### config.mk
export PLATFORM = ihp-sg13g2
export DESIGN_NAME = rs_issue_select_flat
export DESIGN_NICKNAME = d
export VERILOG_FILES = /design/src/rtl/rs_issue_select_if.sv /design/src/rtl/rs_issue_select.sv /design/src/flat_wrapper.sv
export SDC_FILE = /design/constraint.sdc
export NUM_CORES = 1
export LEC_CHECK = 0
export ABC_AREA = 1
export BUFFER_PORTS_ARGS = -buffer_cell sg13g2_buf_2
export CAP_MARGIN = 20
export CORE_MARGIN = 22
export CORE_UTILIZATION = 44
export DETAILED_ROUTE_END_ITERATION = 16
export GPL_TIMING_DRIVEN = 0
export HOLD_SLACK_MARGIN = 0.1
export PLACE_DENSITY = 0.77
export SLEW_MARGIN = 40
export SYNTH_ARGS = -nofsm -noshare
export SYNTH_HDL_FRONTEND = slang
export SYNTH_SLANG_ARGS = --single-unit
### constraint.sdc
create_clock -name clock -period 2.1 [get_ports clock]
set_input_delay 0 -clock clock [delete_from_list [all_inputs] [get_ports clock]]
set_output_delay 0 -clock clock [all_outputs]
set_load 0.02 [all_outputs]
### src/rtl/rs_issue_select_if.sv
// Issue-slot handshake between rs_issue_select and the functional unit.
// master: issue stage drives valid/instr/rd/idx, FU drives ready.
interface rs_issue_select_if #(
  parameter int TAG_WIDTH = 7,
  parameter int IDX_WIDTH = 2
);
  logic                 issue_valid;
  logic                 issue_ready;
  logic [31:0]          issue_instr;
  logic [TAG_WIDTH-1:0] issue_rd;
  logic [IDX_WIDTH-1:0] issue_idx;

  modport master (
    output issue_valid,
    output issue_instr,
    output issue_rd,
    output issue_idx,
    input  issue_ready
  );

  modport slave (
    input  issue_valid,
    input  issue_instr,
    input  issue_rd,
    input  issue_idx,
    output issue_ready
  );
endinterface

### src/rtl/rs_issue_select.sv
// Issue select: oldest operand-ready station entry into a registered slot.
// Ports: clock/reset, station entry state, alloc, flush, issue if, clear.
module rs_issue_select #(
  parameter int NUM_ENTRIES = 4,
  parameter int IDX_WIDTH   = 2,
  parameter int TAG_WIDTH   = 7,
  parameter int AGE_WIDTH   = 3
) (
  input  logic                           clock,
  input  logic                           reset,
  input  logic [NUM_ENTRIES-1:0]         ent_valid,
  input  logic [NUM_ENTRIES-1:0]         ent_rs1_ready,
  input  logic [NUM_ENTRIES-1:0]         ent_rs2_ready,
  input  logic [NUM_ENTRIES*32-1:0]      ent_instr,
  input  logic [NUM_ENTRIES*TAG_WIDTH-1:0] ent_rd,
  input  logic                           alloc_en,
  input  logic [IDX_WIDTH-1:0]           alloc_idx,
  input  logic                           flush,
  rs_issue_select_if.master              iss,
  output logic                           clear,
  output logic [IDX_WIDTH-1:0]           clear_idx
);

  typedef enum logic {
    IDLE,
    HOLD
  } state_t;

  localparam logic [AGE_WIDTH-1:0] AGE_MAX = '1;

  state_t                 state_q, state_d;
  logic [AGE_WIDTH-1:0]   age_q [NUM_ENTRIES];
  logic [AGE_WIDTH-1:0]   age_d [NUM_ENTRIES];
  logic [31:0]            instr_q, instr_d;
  logic [TAG_WIDTH-1:0]   rd_q, rd_d;
  logic [IDX_WIDTH-1:0]   idx_q, idx_d;

  logic                   valid;
  logic [NUM_ENTRIES-1:0] cand;
  logic                   any;
  logic [IDX_WIDTH-1:0]   win_idx;
  logic [AGE_WIDTH-1:0]   win_age;
  logic [31:0]            win_instr;
  logic [TAG_WIDTH-1:0]   win_rd;
  logic                   kill;

  assign valid = (state_q == HOLD);

  assign iss.issue_valid = valid;
  assign iss.issue_instr = instr_q;
  assign iss.issue_rd    = rd_q;
  assign iss.issue_idx   = idx_q;
  assign clear_idx       = idx_q;

  always_comb begin
    for (int i = 0; i < NUM_ENTRIES; i++) begin
      age_d[i] = age_q[i];
      if (alloc_en && alloc_idx == IDX_WIDTH'(i)) begin
        age_d[i] = '0;
      end else if (ent_valid[i] && age_q[i] != AGE_MAX) begin
        age_d[i] = age_q[i] + 1'b1;
      end
    end
  end

  // The held entry stays valid in the station until cleared,
  // so it must be masked out to avoid issuing it twice.
  always_comb begin
    for (int i = 0; i < NUM_ENTRIES; i++) begin
      cand[i] = ent_valid[i] & ent_rs1_ready[i] & ent_rs2_ready[i]
              & ~(valid && idx_q == IDX_WIDTH'(i));
    end
  end

  // Strict '>' keeps the lower index on equal age.
  always_comb begin
    any       = 1'b0;
    win_idx   = '0;
    win_age   = '0;
    win_instr = '0;
    win_rd    = '0;
    for (int i = 0; i < NUM_ENTRIES; i++) begin
      if (cand[i] && (!any || age_q[i] > win_age)) begin
        any       = 1'b1;
        win_idx   = IDX_WIDTH'(i);
        win_age   = age_q[i];
        win_instr = ent_instr[32*i +: 32];
        win_rd    = ent_rd[TAG_WIDTH*i +: TAG_WIDTH];
      end
    end
  end

  assign kill = flush | ~ent_valid[idx_q];

  always_comb begin
    state_d = state_q;
    instr_d = instr_q;
    rd_d    = rd_q;
    idx_d   = idx_q;
    clear   = 1'b0;
    unique case (state_q)
      IDLE: begin
        if (any && !flush) begin
          state_d = HOLD;
          instr_d = win_instr;
          rd_d    = win_rd;
          idx_d   = win_idx;
        end
      end
      HOLD: begin
        if (kill) begin
          state_d = IDLE;
        end else if (iss.issue_ready) begin
          clear = 1'b1;
          if (any) begin
            instr_d = win_instr;
            rd_d    = win_rd;
            idx_d   = win_idx;
          end else begin
            state_d = IDLE;
          end
        end
      end
      default: state_d = IDLE;
    endcase
    if (reset) begin
      clear = 1'b0;
    end
  end

  always_ff @(posedge clock) begin
    if (reset) begin
      state_q <= IDLE;
      instr_q <= '0;
      rd_q    <= '0;
      idx_q   <= '0;
      for (int i = 0; i < NUM_ENTRIES; i++) begin
        age_q[i] <= '0;
      end
    end else begin
      state_q <= state_d;
      instr_q <= instr_d;
      rd_q    <= rd_d;
      idx_q   <= idx_d;
      for (int i = 0; i < NUM_ENTRIES; i++) begin
        age_q[i] <= age_d[i];
      end
    end
  end

endmodule

### src/flat_wrapper.sv
// flat-port wrapper written by rule: the top's interface ports become plain ports
module rs_issue_select_flat 
#(
  parameter int NUM_ENTRIES = 4,
  parameter int IDX_WIDTH   = 2,
  parameter int TAG_WIDTH   = 7,
  parameter int AGE_WIDTH   = 3
)
  (clock, reset, ent_valid, ent_rs1_ready, ent_rs2_ready, ent_instr, ent_rd, alloc_en, alloc_idx, flush, clear, clear_idx, iss_issue_valid, iss_issue_instr, iss_issue_rd, iss_issue_idx, iss_issue_ready);
  rs_issue_select_if #(.TAG_WIDTH(TAG_WIDTH), .IDX_WIDTH(IDX_WIDTH)) iss_i ();
  input  logic clock;
  input  logic reset;
  input  logic [NUM_ENTRIES-1:0] ent_valid;
  input  logic [NUM_ENTRIES-1:0] ent_rs1_ready;
  input  logic [NUM_ENTRIES-1:0] ent_rs2_ready;
  input  logic [NUM_ENTRIES*32-1:0] ent_instr;
  input  logic [NUM_ENTRIES*TAG_WIDTH-1:0] ent_rd;
  input  logic alloc_en;
  input  logic [IDX_WIDTH-1:0] alloc_idx;
  input  logic flush;
  output logic clear;
  output logic [IDX_WIDTH-1:0] clear_idx;
  output wire logic [$bits(iss_i.issue_valid)-1:0] iss_issue_valid;
  output wire logic [$bits(iss_i.issue_instr)-1:0] iss_issue_instr;
  output wire logic [$bits(iss_i.issue_rd)-1:0] iss_issue_rd;
  output wire logic [$bits(iss_i.issue_idx)-1:0] iss_issue_idx;
  input wire logic [$bits(iss_i.issue_ready)-1:0] iss_issue_ready;
  assign iss_issue_valid = iss_i.issue_valid;
  assign iss_issue_instr = iss_i.issue_instr;
  assign iss_issue_rd = iss_i.issue_rd;
  assign iss_issue_idx = iss_i.issue_idx;
  assign iss_i.issue_ready = iss_issue_ready;
  rs_issue_select #(.NUM_ENTRIES(NUM_ENTRIES), .IDX_WIDTH(IDX_WIDTH), .TAG_WIDTH(TAG_WIDTH), .AGE_WIDTH(AGE_WIDTH)) u_core (.clock(clock), .reset(reset), .ent_valid(ent_valid), .ent_rs1_ready(ent_rs1_ready), .ent_rs2_ready(ent_rs2_ready), .ent_instr(ent_instr), .ent_rd(ent_rd), .alloc_en(alloc_en), .alloc_idx(alloc_idx), .flush(flush), .iss(iss_i), .clear(clear), .clear_idx(clear_idx));
endmodule
==> results of run 1 <==
[critical path, stage by stage, from the launching register on]
cell      delay (ns)
dfrbpq_2        0.19
nor2_2          0.07
nand2_2         0.07
nand3_1         0.07
nand2_1         0.07
nand2_2         0.05
nand2_2         0.05
nand2_2         0.04
buf_1           0.09
nand3_1         0.10
nand2_2         0.08
nor2b_2         0.04
nor2_2          0.06
nand2_2         0.05
nand2_2         0.04
nand2_2         0.08
nand2_2         0.06
nand3_1         0.12
buf_8           0.11
nand2_2         0.04
nand2_2         0.07
buf_8           0.09
buf_16          0.09
buf_16          0.08
buf_16          0.08
nand2_2         0.03
nand2_2         0.05
nor2_2          0.06
[state kept, by name (all words and copies together) (netlist names)]
name,count
u_core.iss.issue_instr,32
u_core.age_q,12
u_core.iss.issue_rd,7
u_core.clear_idx,2
u_core.iss.issue_valid,1
[metrics by stage]
| step | setup slack [ns] | utilization |
|---|---|---|
| global placement | -0.130 | 0.568 |
| global route | -0.271 | 0.664 |
| detailed placement | -1.01 | 0.584 |
| CTS | -0.118 | 0.661 |
| floorplan | 0.121 | - |
| finish | -0.0425 | 0.664 |
[repair_timing]
action,CTS,global route
pin swaps,15,14
resized for setup,94,25
hold buffers,29,0
setup endpoints to repair,42,42
setup buffers,29,5
endpoints found under the hold margin,35,0
[cell usage after synthesis (all sizes together)]
library cell / instances
nor3: 11
nor2: 101
o21ai: 128
a21o: 1
buf: 48
nand2: 193
dfrbpq: 54
inv: 173
nand3: 56
a221oi: 1
a22oi: 2
a21oi: 18
tiehi: 1
nor2b: 5
nand2b: 4
[routing by layer]
layer   part of all wire  routed length (um)  GRT usage
Metal2              0.51               13600      0.250
Metal3              0.44               11700      0.159
Metal4             0.045                1180    0.00252
Metal5           0.00015                   4          0
[kinds of logic after synthesis]
| group | Yosys count | share of synthesized area |
|---|---|---|
| compound gates | 150 | 0.155 |
| buf+inv | 221 | 0.170 |
| flops | 54 | 0.298 |
| other cells | 1 | 0.000817 |
| simple gates | 370 | 0.377 |
[where the power goes]
group	switching, uW	internal (uW)
logic	436	423
registers	29.3	1500
clock network	257	319
[worst min-delay path by stage]
stage	start	endpoint	cells past startpoint
floorplan	reset	u_core.iss.issue_valid$_SDFF_PP0_	1
global placement	reset	u_core.iss.issue_valid$_SDFF_PP0_	2
detailed placement	reset	u_core.iss.issue_valid$_SDFF_PP0_	2
CTS	ent_instr[102]	u_core.iss.issue_instr[6]$_SDFFE_PP0P_	5
global route	ent_rd[21]	u_core.iss.issue_rd[0]$_SDFFE_PP0P_	5
finish	ent_rd[25]	u_core.iss.issue_rd[4]$_SDFFE_PP0P_	5
[cell type report]
| type | instances | area, sq um | share of cell area |
|---|---|---|---|
| Tie cell | 54 | 392 | 0.0298 |
| Timing Repair Buffer | 321 | 3450 | 0.262 |
| Clock buffer | 9 | 212 | 0.0161 |
| Multi-Input combinational cell | 520 | 4860 | 0.369 |
| Inverter | 173 | 943 | 0.0717 |
| Clock inverter | 2 | 10.9 | 0.000827 |
| Sequential cell | 54 | 2650 | 0.201 |
| Buffer | 46 | 642 | 0.0488 |
==> impl_metrics.yaml, run 1 <==
timing:
  min_period_ns: 2.14
  fmax_mhz: 467
  clock_skew_ns: 0.00372
  final.setup.tns_ns: -0.956
  post-route-period-util: 1.02
  rsz0062_at_grt: "true"
  worst_pin_slew_ns: 0.273
  hold_viol: 0
  setup_slack_ns: -0.0425
  hold_ws_ns: 0.112
  drv_slew: 0
  drv_fanout: 0
  slew_headroom: 0.891
  setup_viol: 36
worst_setup_path:
  reg2reg_to: "u_core.iss.issue_instr[6]$_SDFFE_PP0P_"
  cp-start-kind: "flip-flop"
  cp.arrival_ns: 2.20
  rr_worst_depth: 27
  r2r-start: "u_core.clear_idx[0]$_SDFFE_PP0P_"
  cp-endpoint: "u_core.iss.issue_instr[6]$_SDFFE_PP0P_"
  required_ns: 2.16
  worst-r2r-setup-slack_ns: -0.04
  cp-startpoint: "u_core.clear_idx[0]$_SDFFE_PP0P_"
  cp_max_fo: 8
  criticalPathCategory: "flip-flop to flip-flop"
  crit_path_end_kind: "flip-flop"
logic_synthesis:
  netlist_top_cells_area: "dfrbpq_1 (30%), o21ai_1 (13%), inv_1 (11%)"
  synth_largest_area_cell: "dfrbpq_1"
  ys_seq_area_frac: 0.298
  syn_area_per_cell_sq_um: 11.2
  synth.cell_area_sq_mm: 0.00888
  ys_types: 22
  syn_inst: 796
  ys_ff_latch: 54
  synth_warnings: 1
  synth_top_area_frac: 0.298
final_layout:
  layout_commonest_cell: "buf_2"
  diodes: 0
  area_delta_synth_final_pct: 48.2
  nNetsFinal: 1354
  drive_gt1_frac: 0.393
  finalNonFillerCells: 1179
  post-route-cell-area_sq_mm: 0.0132
  fillCellCount: 1080
  final_cell_mix: "buf_2 (237), inv_1 (174), o21ai_1 (128)"
floorplan:
  io_pins: 220
  rows: 37
  core_region_area_sq_mm: 0.0198
  tap_cells: 0
  chipHeight_um: 186
  die-area_sq_mm: 0.0346
  dieWidth_um: 186
  initial_core_util: 0.448
global_routing:
  grt_pass1_wl_mm: 39.2
  grt_pass1_vias: 5840
  grt_max_degree: 9
  antenna_found_initial: 0
  grt_usage: 0.100
  overflow: 0
power:
  fin_total_pwr_uw: 2960
  p_leak_uw: 0.510
  peakVddDrop_mv: 23.0
  powerDensity_mw_per_mm2: 225
clock_network:
  h-tree-depth: 3
  clock_latency_ns: 0.18
  cts_tree: "built"
  cts.sinks: 54
  cts_buffers: 9
  clock_path_buffers: 2
  cts-root-buf: "buf_8"
  clkTransAtPathRegs_ns: 0.03
place:
  portBuffers: 219
  dp_hpwl_mm: 21.4
  gp_congestion: 0.612
  postPlaceCellArea_sq_mm: 0.0116
  place_inst: 1111
hold_path:
  hold_path.class: "primary input to flip-flop"
route:
  wl_per_cell_um: 22.5
  drc_errors: 0
  dr.pass1.iters: 5
  vias: 5883
  wl_mm: 26.5
  first_iter_violations: 328
  vias_per_cell: 4.99
  ant_nets: 0
outcome:
  violations: "negative setup slack"
  status: "finished, violations left"
job:
  cap_violations: 0
Note: power is estimated with default switching activity, not from simulation.
==> run 2, diff against run 1 <==
--- a/config.mk
+++ b/config.mk
@@ -13,7 +13,7 @@
 export DETAILED_ROUTE_END_ITERATION = 16
 export GPL_TIMING_DRIVEN = 0
 export HOLD_SLACK_MARGIN = 0.1
-export PLACE_DENSITY = 0.77
+export PLACE_DENSITY = 0.8
 export SLEW_MARGIN = 40
 export SYNTH_ARGS = -nofsm -noshare
 export SYNTH_HDL_FRONTEND = slang
==> constraint.sdc (replaced) <==
create_clock -name clock -period 1.9 [get_ports clock]
set_input_delay 0 -clock clock [delete_from_list [all_inputs] [get_ports clock]]
set_output_delay 0 -clock clock [all_outputs]
set_load 0.02 [all_outputs]
==> impl_metrics.yaml, run 2 (synthesized netlist as in run 1, its figures left out) <==
outcome:
  status: "finished, violations left"
  violations: "negative setup slack"
clock_network:
  clock_path_buffers: 2
  cts-root-buf: "buf_8"
  clkTransAtPathRegs_ns: 0.03
  clock_latency_ns: 0.18
  cts_buffers: 9
  cts.sinks: 54
  cts_tree: "built"
  h-tree-depth: 3
final_layout:
  final_cell_mix: "buf_2 (235), inv_1 (175), o21ai_1 (128)"
  layout_commonest_cell: "buf_2"
  area_delta_synth_final_pct: 50.2
  post-route-cell-area_sq_mm: 0.0133
  largest_reg_flops: 32
  utilization: 0.673
  drive_gt1_frac: 0.383
  nNetsFinal: 1354
  diodes: 0
route:
  wl_mm: 26.8
  metal4_length_mm: 1.25
  wl_per_cell_um: 22.6
  first_iter_violations: 378
  ant_nets: 0
  wl_metal3_mm: 11.5
  vias: 5948
  drc_errors: 0
  wl_metal2_mm: 14.0
  dr.pass1.iters: 6
  vias_per_cell: 5.02
floorplan:
  io_pins: 220
  tap_cells: 0
  core_region_area_sq_mm: 0.0198
  initial_core_util: 0.448
  dieWidth_um: 186
  die-area_sq_mm: 0.0346
  rows: 37
  chipHeight_um: 186
timing:
  post-route-period-util: 1.19
  hold_ws_ns: 0.109
  setup_viol: 42
  hold_viol: 0
  rsz0062_at_grt: "true"
  min_period_ns: 2.27
  setup_slack_ns: -0.366
  fmax_mhz: 441
  drv_slew: 0
  worst_pin_slew_ns: 0.283
  slew_headroom: 0.887
  drv_fanout: 0
  clock_skew_ns: 0.00283
global_routing:
  grt_usage: 0.100
  overflow: 0
  antenna_found_initial: 0
  grt_pass1_wl_mm: 38.9
  grt_pass1_vias: 5757
  grt_max_degree: 9
power:
  switching_share: 0.246
  clock_power_share: 0.205
  p_switching_uw: 819
  combPwrFrac: 0.289
  peakVddDrop_mv: 8.44
  p_leak_uw: 0.503
  powerDensity_mw_per_mm2: 250
  internal_power_uw: 2510
  seqPwrFrac: 0.506
worst_setup_path:
  cp_max_fo: 8
  worst-r2r-setup-slack_ns: -0.37
  cp_slowest_cell: "dfrbpq_2"
  crit_path_end_kind: "flip-flop"
  crit_path_max_incr_delay_ns: 0.20
  criticalPathCategory: "flip-flop to flip-flop"
  crit_top_cell: "nand2_2"
  cp.arrival_ns: 2.32
  required_ns: 1.96
  cp-start-kind: "flip-flop"
place:
  dp_slack_ns: -1.16
  portBuffers: 219
  dp_hpwl_mm: 21.3
  postPlaceCellArea_sq_mm: 0.0116
  gp_congestion: 0.618
hold_path:
  hold_path.class: "primary input to flip-flop"
job:
  cap_violations: 0
## run 2: cell count changes in the layout (fill, tap and decap cells not counted), sizes merged
cell / before / now
buf: 347 / 354
dlygate4sd3: 29 / 27
## run 2: final timing paths
path	start	endpoint	cells after the start
setup / recovery	u_core.clear_idx[0]$_SDFFE_PP0P_	u_core.iss.issue_instr[15]$_SDFFE_PP0P_	26
hold / removal	ent_instr[124]	u_core.iss.issue_instr[28]$_SDFFE_PP0P_	5
setup reg to reg	u_core.clear_idx[0]$_SDFFE_PP0P_	u_core.iss.issue_instr[15]$_SDFFE_PP0P_	26
hold reg to reg	u_core.age_q[0][1]$_SDFFE_PP0P_	u_core.age_q[0][1]$_SDFFE_PP0P_	2
## run 2: area by class of cell
cell class              instances  area (sq um)
plain buffers                  47           749
clock buffers                  14           249
clock inverters                 2          10.9
fillers                      1070          6470
inverters                     173           942
multi-input cells             520          4820
flip-flops and latches         54          2650
tie cells                      54           392
repair buffers                320          3520
## run 2: worst max-delay path, delay by kind of cell, from the launching register on
family	cells	cell delay, ns
AND/OR/NAND/NOR	18	1.23
buffers and inverters	7	0.60
flip-flops	1	0.20
AO/OA/AOI/OAI	1	0.13
## run 2: repair_timing
action	CTS	global route
hold buffers	27	0
pin swaps	14	18
setup buffers	29	6
gates resized for setup	84	35
hold endpoints to repair	33	0
setup endpoints to repair	42	42
## run 2: power by group through the flow
stage / Combinational [uW] / Sequential, uW / Clock (uW)
6_report: 964 / 1680 / 683
5_1_grt: 1050 / 1690 / 734
4_1_cts: 921 / 1680 / 698
3_5_place_dp: 793 / 1700 / 0
3_3_place_gp: 752 / 1700 / 0
2_1_floorplan: 448 / 1740 / 0
## run 2: stage by stage
step                      cells  TNS (ns)  power [uW]
final                      1184    -14.36        3330
after global routing       1184    -21.20        3470
after CTS                  1181    -10.47        3300
after detailed placement   1111    -44.22        2490
after global placement     1068     -8.46        2450
after floorplan             849         0        2190
## run 2: layer usage
| layer | share of wire | track usage |
|---|---|---|
| Metal3 | 0.43 | 0.156 |
| Metal2 | 0.52 | 0.253 |
| Metal4 | 0.047 | 0.00411 |
| Metal5 | 0.0018 | 0 |
